<file path="config.mk">
export PLATFORM = asap7
export DESIGN_NAME = pong_motion_gen
export DESIGN_NICKNAME = d
export VERILOG_FILES = /design/src/rtl/pong_motion_gen.sv
export SDC_FILE = /design/constraint.sdc
export NUM_CORES = 1
export LEC_CHECK = 0
export ABC_AREA = 1
export BUFFER_PORTS_ARGS = -buffer_cell BUFx2_ASAP7_75t_R
export CORE_MARGIN = 1.5
export CORE_UTILIZATION = 35
export CORNER = BC
export CTS_CLUSTER_SIZE = 20
export DETAILED_ROUTE_END_ITERATION = 10
export PLACE_DENSITY = 0.64
export SLEW_MARGIN = 30
export SYNTH_ARGS = -nofsm -noshare
export SYNTH_HDL_FRONTEND = slang
export SYNTH_SLANG_ARGS = --single-unit
</file>
<file path="constraint.sdc">
# times in ps, capacitances in fF
create_clock -name clk50M -period 700 [get_ports clk50M]
set_input_delay 140 -clock clk50M [delete_from_list [all_inputs] [get_ports clk50M]]
set_output_delay 140 -clock clk50M [all_outputs]
set_load 10 [all_outputs]
</file>
<file path="src/rtl/pong_motion_gen.sv">
// Pong motion generator: ball, paddle and score state advanced once per video frame.
// Each frame starts on the first clock that sees a falling edge of vs.
module pong_motion_gen #(
  parameter int W            = 10,
  parameter int H_RES        = 640,
  parameter int V_RES        = 480,
  parameter int BALL_SIZE    = 8,
  parameter int PAD_W        = 8,
  parameter int PAD_H        = 64,
  parameter int PAD_MARGIN   = 16,
  parameter int BALL_STEP    = 2,
  parameter int PAD_STEP     = 1,
  parameter int SERVE_FRAMES = 60
) (
  input  logic         clk50M,
  input  logic         rst,
  input  logic         en,
  input  logic         vs,
  output logic [W-1:0] ball_x,
  output logic [W-1:0] ball_y,
  output logic [W-1:0] paddle_one_x,
  output logic [W-1:0] paddle_one_y,
  output logic [W-1:0] paddle_two_x,
  output logic [W-1:0] paddle_two_y,
  output logic [3:0]   score_one,
  output logic [3:0]   score_two,
  output logic         miss_left,
  output logic         miss_right,
  output logic         serving
);

  localparam int CNT_W = (SERVE_FRAMES > 1) ? $clog2(SERVE_FRAMES) : 1;
  localparam logic [CNT_W-1:0] CNT_LAST = CNT_W'(SERVE_FRAMES - 1);

  localparam logic [W-1:0] CX     = W'((H_RES - BALL_SIZE) / 2);
  localparam logic [W-1:0] CY     = W'((V_RES - BALL_SIZE) / 2);
  localparam logic [W-1:0] PAD_Y0 = W'((V_RES - PAD_H) / 2);
  localparam logic [W-1:0] L_FACE = W'(PAD_MARGIN + PAD_W);
  localparam logic [W-1:0] R_FACE = W'(H_RES - PAD_MARGIN - PAD_W - BALL_SIZE);
  localparam logic [W-1:0] Y_MAX  = W'(V_RES - BALL_SIZE);
  localparam logic [W-1:0] STEP   = W'(BALL_STEP);

  localparam logic [W:0] STEP_E   = (W+1)'(BALL_STEP);
  localparam logic [W:0] BS_E     = (W+1)'(BALL_SIZE);
  localparam logic [W:0] PH_E     = (W+1)'(PAD_H);
  localparam logic [W:0] R_FACE_E = (W+1)'(H_RES - PAD_MARGIN - PAD_W - BALL_SIZE);
  localparam logic [W:0] X_MAX_E  = (W+1)'(H_RES - BALL_SIZE);
  localparam logic [W:0] Y_MAX_E  = (W+1)'(V_RES - BALL_SIZE);

  localparam logic signed [W:0] TGT_OFS = (W+1)'(BALL_SIZE / 2 - PAD_H / 2);
  localparam logic signed [W:0] TGT_MAX = (W+1)'(V_RES - PAD_H);
  localparam logic signed [W:0] PSTEP   = (W+1)'(PAD_STEP);

  typedef enum logic {SERVE, PLAY} state_t;

  state_t           state;
  logic [CNT_W-1:0] serve_cnt;
  logic             dx_right;
  logic             dy_down;
  logic             vs_p0;
  logic             strobe;

  logic [W-1:0]     nx, ny;
  logic             ndx, ndy;
  logic             hit_l, hit_r, miss_l, miss_r;
  logic [W:0]       bx_e, by_e;
  logic signed [W:0] tgt;

  function automatic logic signed [W:0] clamp_target(input logic [W-1:0] y);
    logic signed [W:0] t;
    t = $signed({1'b0, y}) + TGT_OFS;
    if (t < 0) t = '0;
    else if (t > TGT_MAX) t = TGT_MAX;
    return t;
  endfunction

  function automatic logic [W-1:0] track(input logic [W-1:0] pad, input logic signed [W:0] target);
    logic signed [W:0] diff;
    diff = target - $signed({1'b0, pad});
    if (diff > PSTEP) return pad + W'(PAD_STEP);
    else if (diff < -PSTEP) return pad - W'(PAD_STEP);
    else return target[W-1:0];
  endfunction

  function automatic logic [3:0] sat_inc(input logic [3:0] s);
    return (s == 4'hF) ? s : s + 4'd1;
  endfunction

  assign paddle_one_x = W'(PAD_MARGIN);
  assign paddle_two_x = W'(H_RES - PAD_MARGIN - PAD_W);
  assign strobe       = en & vs_p0 & ~vs;
  assign bx_e         = {1'b0, ball_x};
  assign by_e         = {1'b0, ball_y};

  // Next-frame candidates, all from the pre-update state
  always_comb begin
    ny  = ball_y;
    ndy = dy_down;
    if (dy_down) begin
      if (by_e + STEP_E >= Y_MAX_E) begin
        ny  = Y_MAX;
        ndy = 1'b0;
      end else begin
        ny = ball_y + STEP;
      end
    end else begin
      if (ball_y <= STEP) begin
        ny  = '0;
        ndy = 1'b1;
      end else begin
        ny = ball_y - STEP;
      end
    end

    hit_l = ~dx_right && (ball_x >= L_FACE) && ((ball_x - STEP) <= L_FACE) &&
            (by_e + BS_E > {1'b0, paddle_one_y}) && (by_e < {1'b0, paddle_one_y} + PH_E);
    hit_r = dx_right && (ball_x <= R_FACE) && (bx_e + STEP_E >= R_FACE_E) &&
            (by_e + BS_E > {1'b0, paddle_two_y}) && (by_e < {1'b0, paddle_two_y} + PH_E);
    miss_l = ~dx_right && ~hit_l && (ball_x <= STEP);
    miss_r = dx_right && ~hit_r && (bx_e + STEP_E >= X_MAX_E);

    ndx = dx_right;
    if (hit_l) begin
      nx  = L_FACE;
      ndx = 1'b1;
    end else if (hit_r) begin
      nx  = R_FACE;
      ndx = 1'b0;
    end else if (dx_right) begin
      nx = ball_x + STEP;
    end else begin
      nx = ball_x - STEP;
    end

    tgt = clamp_target(ball_y);
  end

  always_ff @(posedge clk50M or posedge rst) begin
    if (rst) begin
      state        <= SERVE;
      serve_cnt    <= '0;
      serving      <= 1'b1;
      ball_x       <= CX;
      ball_y       <= CY;
      dx_right     <= 1'b1;
      dy_down      <= 1'b1;
      paddle_one_y <= PAD_Y0;
      paddle_two_y <= PAD_Y0;
      score_one    <= '0;
      score_two    <= '0;
      miss_left    <= 1'b0;
      miss_right   <= 1'b0;
      vs_p0        <= 1'b1;
    end else begin
      vs_p0      <= vs;
      miss_left  <= 1'b0;
      miss_right <= 1'b0;
      if (strobe) begin
        case (state)
          SERVE: begin
            if (serve_cnt == CNT_LAST) begin
              serve_cnt <= '0;
              state     <= PLAY;
              serving   <= 1'b0;
            end else begin
              serve_cnt <= serve_cnt + 1'b1;
            end
          end
          PLAY: begin
            // Only the paddle the ball is heading toward chases it
            if (dx_right) paddle_two_y <= track(paddle_two_y, tgt);
            else          paddle_one_y <= track(paddle_one_y, tgt);
            if (miss_l || miss_r) begin
              ball_x    <= CX;
              ball_y    <= CY;
              state     <= SERVE;
              serving   <= 1'b1;
              serve_cnt <= '0;
              if (miss_l) begin
                miss_left <= 1'b1;
                score_two <= sat_inc(score_two);
                dx_right  <= 1'b1;
              end else begin
                miss_right <= 1'b1;
                score_one  <= sat_inc(score_one);
                dx_right   <= 1'b0;
              end
            end else begin
              ball_x   <= nx;
              ball_y   <= ny;
              dx_right <= ndx;
              dy_down  <= ndy;
            end
          end
          default: state <= SERVE;
        endcase
      end
    end
  end

endmodule

</file>
==> results of run 1 <==
## worst reg2reg max path: stages, from the launching register on
cell         delay (ps)
DFFASRHQNx1          94
NOR3x1               40
NOR2x1               24
NOR2x1               15
NAND2x1              14
AOI21x1              33
BUFx6f               33
NAND2x2              21
NOR2x1               20
NOR2x1               22
OAI21x1              20
NAND2x1              17
NAND3x1               9
NAND2x1              14
NOR3x1               16
AOI21x1              42
INVx1                34
NAND2x1              22
OR2x2                18
AOI21x1               7
## per-layer routing
layer	track usage [%]	routed length, µm	up-vias
M2	15.7	974	4561
M5	1.32	54	0
M3	13.9	1190	367
M4	2.09	197	54
M6	0	0	0
M1	-	-	3191
M7	0	0	-
## power by group through the flow
stage / combinational, µW / clock [µW] / sequential (µW)
6_report: 152 / 102 / 113
5_1_grt: 159 / 110 / 114
4_1_cts: 153 / 105 / 113
3_5_place_dp: 152 / 0 / 116
3_3_place_gp: 151 / 0 / 116
2_1_floorplan: 151 / 0 / 108
## logic make-up after synthesis
family          share of synthesized area, %
xor+xnor                                10.2
fa+ha+maj                              0.712
simple gates                            31.6
other cells                           0.0791
flops                                   20.2
compound gates                          26.8
buf+inv                                 10.4
## placed cells by master (no fill, tap or decap), drive strengths merged, types with 2 or more instances in the layout
cell and count:
AND2 41, AND3 37, AND4 2, AND5 2
AO21 58, AO22 10, AO221 2, AO32 6
AOI21 68, AOI211 2, AOI22 13, BUF 64
DFFASRHQN 59, INV 147, MAJ 6, NAND2 119
NAND3 23, NOR2 122, NOR3 5, OA21 29
OA211 3, OA22 3, OAI21 68, OAI22 3
OR2 4, OR4 2, OR5 3, TIEHI 64
TIELO 17, XNOR2 2, XOR2 68
## metrics by stage
step | util, % | hold slack, ps
final | 38.1 | 38.2
after global placement | 37.5 | 37.6
after detailed placement | 37.5 | 38.1
after CTS | 38.1 | 38.3
after floorplan | - | 36.0
after global routing | 38.1 | 39.4
## state kept, by name, indices dropped and copies added, names as in the netlist, 4 cells and up
name / cells
ball_x: 9
serve_cnt: 6
ball_y: 9
paddle_two_y: 10
paddle_one_y: 10
score_two: 4
score_one: 4
## final timing paths
check	to	slack [ps]	depth (start not counted)
max	paddle_two_y[1]	180	19
min	serving	38	1
max reg2reg	paddle_two_y[1]	180	19
min reg2reg	serving	38	1
max in group asynchronous	paddle_one_y[6]	478	3
min in group asynchronous	score_one[2]	102	2
## final cells by class
cell class | instances | area, µm² | share of cell area [%]
clock buffer | 10 | 1.09 | 0.922
clock inverter | 6 | 0.787 | 0.664
inverter | 142 | 6.40 | 5.40
multi-input combinational | 702 | 76.6 | 64.6
sequential | 59 | 22.4 | 18.9
tap | 130 | 3.79 | 3.20
tie | 81 | 3.54 | 2.99
timing repair buffer | 54 | 4.02 | 3.39
==> results.toml, run 1 <==
[run_status]
outcome = "completed"

[critical_path]
crit_fanout = 14
slowest_stage = "DFFASRHQNx1"
crit_path_cell_trace = "NOR3x1 > NOR2x1 > NOR2x1 > NAND2x1 > AOI21x1 > BUFx6f > NAND2x2 > NOR2x1 > NOR2x1 > OAI21x1 > NAND2x1 > NAND3x1 > NAND2x1 > NOR3x1 > AOI21x1 > INVx1 > NAND2x1 > OR2x2 > AOI21x1"
arrival_ps = 564
crit_path_start = "ball_y[2]"
critical_path_class = "flop to flop"
path_buf_inv = 2
reg2reg_from = "ball_y[2]"
start_kind = "flop"
cp-end-kind = "flop"
cp_slowest_stage_delay_ps = 94
cp_top_family = "simple AND/OR/NAND/NOR gates"
required_ps = 745

[sta]
fin_skew_ps = 4.55
setup_viol = 0
fin_crit_ps = 520
post-route-period-util_pct = 74.2
slew_headroom_pct = 61.4
finalHoldViolations = 0
rsz0062_at_grt = "no"
finalMaxSlewViolations = 0
tns_ps = 0
worst_slack_ps = 180
fmax_mhz = 1920
worst_pin_slew_ps = 123

[cts]
clkLatencyLatePin_ps = 50
cts_resized = 0
clk_pin_slew_ps = 20
cts_tree = "built"
cts-root-buf = "BUFx4"
ctsHoldBuffers = 0
clock_path_buffers = 2
cts_made_buffers = 9
cts.htree.levels = 3
postCtsSetupBuffers = 0
clock_sinks = 59

[pwr]
finalPower_uw = 368
p_int_uw = 200
p_sw_uw = 168
p_leak_uw = 0.0796
p_comb_share_pct = 41.4
worst_ir_drop_vdd_v = 0.00102
p_per_area_nw_per_um2 = 3100
p_clk_share_pct = 27.8
swShare_pct = 45.6
power_frac_seq_pct = 30.7

[synthesis]
netlist.area_leader.share_pct = 20.2
synthArstFlopShare_pct = 100
synth_top_area_cell = "DFFASRHQNx1"
ys_types = 41
yosysMostFrequentCell = "INVx1"
synthCells = 966
synth_common_cells = "INVx1 (133), NOR2x1 (117), NAND2x1 (107)"
synth.area.top_cells = "DFFASRHQNx1 (20%), XOR2x2 (9.9%), NOR2x1 (9.3%)"
synth_area_um2 = 111
synth_ff_type = "DFFASRHQNx1"
yosysSeqAreaShare_pct = 20.2
ys_ff_latch = 59
synth.avg_cell_area_um2 = 0.114
yosysWarningCount = 1

[global_routing]
grt_pass1_wl_um = 3820
grt_pass1_vias = 7419
grt_max_degree = 36
grt.total_usage_pct = 6.82
grt_overflow = 0

[drt]
wl_um = 2410
vias_per_cell = 6.90
dr.pass1.iters = 5
first_iter_violations = 113
drc = 0
drtAntennaViolNets = 0
vias = 8173
post_drt_wl_per_cell_um = 2.04

[placed_design]
place_inst = 1168
detailedPlace.worstSlack_ps = 187
io_buffers = 52
placed_area_um2 = 117
dpl.hpwl_um = 1940
gp_congestion = 0.573

[die]
fp.dieH_um = 20.8
floorplan.initialDensity_pct = 35.6
fp.dieW_um = 20.8
io_pins = 75
fp-row-count = 65
core_area_um2 = 311
die-area_um2 = 431

[finish]
drive_gt1_share_pct = 24.0
finalInstanceArea_um2 = 119
diodes = 0
finalNetCount = 1053
nFillCells = 1666
instances_no_fill = 1184
area_growth_pct = 7.27

[run]
max-cap-violations = 0

[worst_hold_path]
hold_class = "flop to flop"
hp-start = "serving"
(Power assumes the default switching activity.)
==> run 2: changes to the inputs <==
--- a/config.mk
+++ b/config.mk
@@ -5,7 +5,7 @@
 export SDC_FILE = /design/constraint.sdc
 export NUM_CORES = 1
 export LEC_CHECK = 0
-export ABC_AREA = 1
+export ABC_AREA = 0
 export BUFFER_PORTS_ARGS = -buffer_cell BUFx2_ASAP7_75t_R
 export CORE_MARGIN = 1.5
 export CORE_UTILIZATION = 35
==> constraint.sdc (replaced) <==
# times in ps, capacitances in fF
create_clock -name clk50M -period 520 [get_ports clk50M]
set_input_delay 104 -clock clk50M [delete_from_list [all_inputs] [get_ports clk50M]]
set_output_delay 104 -clock clk50M [all_outputs]
set_load 10 [all_outputs]
==> run 2 against run 1 <==
Final area down 12%. Count of clock-buffer cells in the layout unchanged. Cell count down 15%. Maximum frequency up 11%. Clock skew down 1.3 ps. Critical path type unchanged. Synthesized area down 12%. First-iteration DRC count up 76%. Hold slack better by 3.6 ps. Clock power up 38%. Combinational power rose to 5.4 times the previous value.
==> results.toml, run 2 <==
[run_status]
outcome = "completed"

[sta]
worst_pin_slew_ps = 204
rsz0062_at_grt = "no"
fmax_mhz = 2130
finalHoldViolations = 0
setup_viol = 0
finalMaxSlewViolations = 0
slew_headroom_pct = 36.2
tns_ps = 0
fin_crit_ps = 470
post-route-period-util_pct = 90.3
fin_skew_ps = 3.29

[worst_hold_path]
hold_depth = 1
hp-start = "score_two[3]"
hold_class = "flop to flop"
hold_end = "score_two[3]"

[cts]
cts.htree.levels = 3
cts-root-buf = "BUFx4"
clock_sinks = 59
clock_path_buffers = 2
cts_tree = "built"
cts_resized = 0
clk_pin_slew_ps = 18
cts_made_buffers = 9
postCtsSetupBuffers = 0
ctsHoldBuffers = 0
clkLatencyLatePin_ps = 48

[synthesis]
synthArstFlopShare_pct = 100
ys_ff_latch = 59
synth_area_um2 = 97.5
yosysWarningCount = 1
synth_common_cells = "BUFx2 (75), INVx1 (75), AO21x1 (61), DFFASRHQNx1 (59), XNOR2x2 (46)"
ys_types = 46
synthCells = 808
synth_top_area_cell = "DFFASRHQNx1"
yosysSeqAreaShare_pct = 22.9
synth.area.top_cells = "DFFASRHQNx1 (23%), XNOR2x2 (7.6%), BUFx2 (5.6%)"
synth.avg_cell_area_um2 = 0.121
synth_ff_type = "DFFASRHQNx1"
netlist.area_leader.share_pct = 22.9

[placed_design]
io_buffers = 52
dpl.hpwl_um = 1720
placed_area_um2 = 102
gp_congestion = 0.589

[die]
die-area_um2 = 388
io_pins = 75
fp-row-count = 61
fp.dieH_um = 19.7
floorplan.initialDensity_pct = 35.6
fp.dieW_um = 19.7
core_area_um2 = 274

[drt]
drtAntennaViolNets = 0
vias = 7832
first_iter_violations = 199
dr.pass1.iters = 4
drc = 0
vias_per_cell = 7.82
post_drt_wl_per_cell_um = 2.33
wl_um = 2340

[global_routing]
grt_overflow = 0
grt.total_usage_pct = 7.11
grt_pass1_vias = 6852
grt_pass1_wl_um = 3610
grt_max_degree = 47

[finish]
area_growth_pct = 7.04
utilization_pct = 38.1
drive_gt1_share_pct = 35.5
diodes = 0
largestRegisters = "paddle_one_y x10, paddle_two_y x10"
layout_common_cells = "INVx1 (74), TIEHIx1 (64), AO21x1 (61)"
finalInstanceArea_um2 = 104
finalNetCount = 878
final_common_cell = "INVx1"

[pwr]
worst_ir_drop_vdd_v = 0.00410
p_per_area_nw_per_um2 = 11500
p_leak_uw = 0.0668

[critical_path]
reg2reg_depth = 13
arrival_ps = 504
required_ps = 554
critical_path_class = "flop to flop"
reg2reg_from = "ball_y[4]"
cp-end-kind = "flop"
crit_fanout = 14
regToRegEndpoint = "paddle_two_y[5]"
reg2reg_slack_ps = 50
start_kind = "flop"

[run]
max-cap-violations = 0
==> run 2: cell types whose count changed after synthesis, sizes merged, moves of 46 or more <==
| cell | delta |
|---|---|
| OAI21 | -50 |
| XOR2 | -62 |
| INV | -67 |
| NAND2 | -76 |
| NOR2 | -84 |
| AOI21 | -52 |
| XNOR2 | +46 |
==> run 2: worst max path at each step <==
stage / from / to / slack, ps / cells past startpoint
final: ball_y[4] / paddle_two_y[5] / 50 / 13
after CTS: ball_y[4] / paddle_two_y[2] / 56 / 13
after detailed placement: ball_y[4] / paddle_two_y[2] / 59 / 13
after global placement: ball_y[4] / paddle_two_y[2] / 66 / 13
after global routing: ball_y[4] / paddle_two_y[5] / 40 / 13
after floorplan: ball_y[3] / paddle_two_y[7] / 112 / 16
==> run 2: cell type report <==
type	count	area [µm²]
tap	122	3.56
inverter	75	3.30
tie	81	3.54
fill	1438	170
multi-input combinational	586	65.0
sequential	59	22.4
timing repair buffer	62	4.67
clock buffer	10	1.15
clock inverter	6	0.773
==> run 2: routing by layer <==
metal / vias to the layer above / global-route usage, % / wire length (µm) / part of all wire [%]
M7: - / 0 / 0 / 0
M6: 0 / 0 / 0 / 0
M5: 2 / 1.53 / 60 / 2.6
M4: 63 / 1.78 / 219 / 9.4
M3: 459 / 14.2 / 1140 / 49
M2: 4417 / 17.1 / 919 / 39
M1: 2891 / - / - / -
==> run 2: critical path, cell delays in order (launching register included) <==
cell and delay [ps]:
DFFASRHQNx1 60, BUFx3 28, OR3x1 39, NAND2x1 43, AND4x1 53, OR2x2 26, MAJx2 22, AO33x2 23
XOR2x2 27, AND5x1 28, OAI21x1 28, INVx1 34, AO221x1 23, AO32x1 18
==> run 2: through the flow <==
step                total power, µW  hold WS (ps)  worst slack [ps]  cells
global placement               1050          41.6              66.1    985
finish                         1200          41.8              50.2   1001
floorplan                       999          39.9               112    887
CTS                            1200          42.3              55.7   1001
global route                   1240          43.2              40.0   1001
detailed placement             1060          42.1              58.6    985
==> run 2: kinds of logic after synthesis <==
logic type | after synthesis | share of synthesized area (%)
compound gates | 243 | 30.1
xor+xnor | 54 | 8.91
fa+ha+maj | 23 | 3.09
buf+inv | 161 | 10.3
flops | 59 | 22.9
other cells | 2 | 0.0897
simple gates | 266 | 24.5
==> run 2: power by group <==
| group | leakage [µW] | switching, µW | internal (µW) | total, µW |
|---|---|---|---|---|
| clock | 0.00135 | 78.5 | 62.6 | 141 |
| sequential | 0.00692 | 58.1 | 172 | 230 |
| combinational | 0.0586 | 447 | 381 | 827 |
==> run 3: changes to the inputs <==
--- a/config.mk
+++ b/config.mk
@@ -8,11 +8,11 @@
 export ABC_AREA = 0
 export BUFFER_PORTS_ARGS = -buffer_cell BUFx2_ASAP7_75t_R
 export CORE_MARGIN = 1.5
-export CORE_UTILIZATION = 35
+export CORE_UTILIZATION = 40
 export CORNER = BC
 export CTS_CLUSTER_SIZE = 20
 export DETAILED_ROUTE_END_ITERATION = 10
-export PLACE_DENSITY = 0.64
+export PLACE_DENSITY = 0.7
 export SLEW_MARGIN = 30
 export SYNTH_ARGS = -nofsm -noshare
 export SYNTH_HDL_FRONTEND = slang
==> run 3 against run 2 <==
Cell count is 0.60% lower. Clock skew is 0.92 ps higher. Flip-flop and latch count stayed put. Count of clock-buffer cells in the layout is 1 lower. Register-to-register slack hardly changed. Worst setup slack better by 1.2 ps. Maximum frequency is 0.25% higher. Wire length is 4.1% lower. Largest cell class unchanged. Clock power is 4% lower. Largest power group unchanged. Critical path depth stayed put. Final area is 0.31% higher.
==> results.toml, run 3 (synthesis gave the netlist of run 2 again) <==
[pwr]
p_per_area_nw_per_um2 = 11400
worst_ir_drop_vdd_v = 0.00548
p_leak_uw = 0.0674

[placed_design]
place_inst = 977
gp_congestion = 0.598
io_buffers = 52
dpl.hpwl_um = 1630

[run]
max-cap-violations = 0

[critical_path]
crit_path_start = "ball_y[4]"
reg2reg_slack_ps = 51
required_ps = 554
critical_path_class = "flop to flop"
reg2reg_depth = 13
cp-end-kind = "flop"
arrival_ps = 503
reg2reg_from = "ball_y[4]"
cp_slowest_stage_delay_ps = 59
crit_fanout = 14
slowest_stage = "DFFASRHQNx1"
regToRegEndpoint = "paddle_two_y[2]"
crit_path_cell_trace = "BUFx3 > OR3x1 > NAND2x1 > AND4x1 > OR2x2 > MAJx2 > AO33x2 > XOR2x2 > AND5x1 > OAI21x1 > OR5x1 > OA211x2 > AOI22x1"
start_kind = "flop"

[die]
io_pins = 75
core_area_um2 = 239
fp.dieH_um = 18.6
fp.dieW_um = 18.6
fp-row-count = 57
die-area_um2 = 346
floorplan.initialDensity_pct = 40.7

[finish]
finalNetCount = 880
area_growth_pct = 7.37
regArea_um2 = 22.4
nFillCells = 1273
drive_gt1_share_pct = 35.6
final_common_cell = "INVx1"
instances_no_fill = 995
diodes = 0
layout_common_cells = "INVx1 (74), TIEHIx1 (64), AO21x1 (61)"
largestRegisters = "paddle_one_y x10, paddle_two_y x10"
multi_input_area_um2 = 65.0

[cts]
clock_path_buffers = 2
clock_sinks = 59
cts-root-buf = "BUFx4"
postCtsSetupBuffers = 0
cts_resized = 0
clk_pin_slew_ps = 18
cts_tree = "built"
clkLatencyLatePin_ps = 50
ctsHoldBuffers = 0
cts.htree.levels = 3
cts_made_buffers = 9

[drt]
drtAntennaViolNets = 0
wl_um = 2240
post_drt_wl_per_cell_um = 2.25
vias_per_cell = 7.97
drc = 0
first_iter_violations = 205
vias = 7934
dr.pass1.iters = 4

[global_routing]
grt_overflow = 0
grt_pass1_wl_um = 3490
grt.total_usage_pct = 7.65
grt_pass1_vias = 6673
grt_max_degree = 53

[worst_hold_path]
hp-start = "score_two[0]"
hold_end = "score_two[0]"
hold_class = "flop to flop"
hold_depth = 1

[sta]
finalHoldViolations = 0
rsz0062_at_grt = "no"
post-route-period-util_pct = 90.1
fin_hold_ws_ps = 42.1
worst_pin_slew_ps = 115
setup_viol = 0
fmax_mhz = 2130
tns_ps = 0
finalMaxSlewViolations = 0
slew_headroom_pct = 64.1
fin_crit_ps = 469
fin_skew_ps = 4.21

[run_status]
outcome = "completed"
run 3: cell count changes in the layout (fill, tap and decap cells not counted):
| cell | previous run | this run |
|---|---|---|
| BUFx12 | 1 | 0 |
| BUFx16f | 0 | 2 |
| CKINVDCx5p33 | 1 | 0 |
| CKINVDCx6p67 | 0 | 1 |
| INVx3 | 2 | 1 |
| INVx4 | 0 | 1 |
| INVx5 | 3 | 4 |
run 3: power by group:
part | total (µW) | internal, µW | switching (µW)
registers | 231 | 172 | 58.9
logic | 824 | 382 | 442
clock network | 136 | 52.1 | 84.0
total | 1190 | 606 | 585
run 3: how the worst max path moves through the flow:
| stage | to | slack, ps |
|---|---|---|
| floorplan | paddle_two_y[7] | 112 |
| global placement | paddle_two_y[2] | 67 |
| detailed placement | paddle_two_y[2] | 62 |
| CTS | paddle_two_y[2] | 58 |
| global route | paddle_two_y[5] | 40 |
| finish | paddle_two_y[2] | 51 |
run 3: layout make-up:
class,instances,share of cell area (%)
Clock inverter,7,0.877
Tap cell,114,3.17
Timing Repair Buffer,64,5.07
Inverter,75,3.15
Clock buffer,9,0.877
Tie cell,81,3.38
Sequential cell,59,21.4
Multi-Input combinational cell,586,62.1
run 3: critical path: cells and delay by family, from the launching register on:
family	cells	cell delay [ps]
compound gates	4	88
xor+xnor	1	27
fa+ha+maj	1	21
buf+inv	1	27
flops	1	59
simple gates	6	225
run 3: metrics by stage:
step / setup WS, ps / instance area [µm²] / util (%) / total power [µW]
finish: 51.4 / 105 / 43.8 / 1190
global route: 40.3 / 105 / 43.8 / 1230
CTS: 58.0 / 104 / 43.5 / 1190
detailed placement: 61.5 / 102 / 42.7 / 1050
global placement: 67.5 / 102 / 42.7 / 1050
floorplan: 112 / 101 / - / 999
run 3: routing by layer:
layer | vias to the layer above | part of all wire, % | global-route usage [%] | wire, µm
M7 | - | 0 | 0 | 0
M1 | 2895 | - | - | -
M3 | 568 | 48 | 14.9 | 1070
M2 | 4411 | 39 | 18.8 | 871
M6 | 0 | 0 | 0 | 0
M4 | 60 | 11 | 1.68 | 242
M5 | 0 | 2.5 | 1.87 | 55
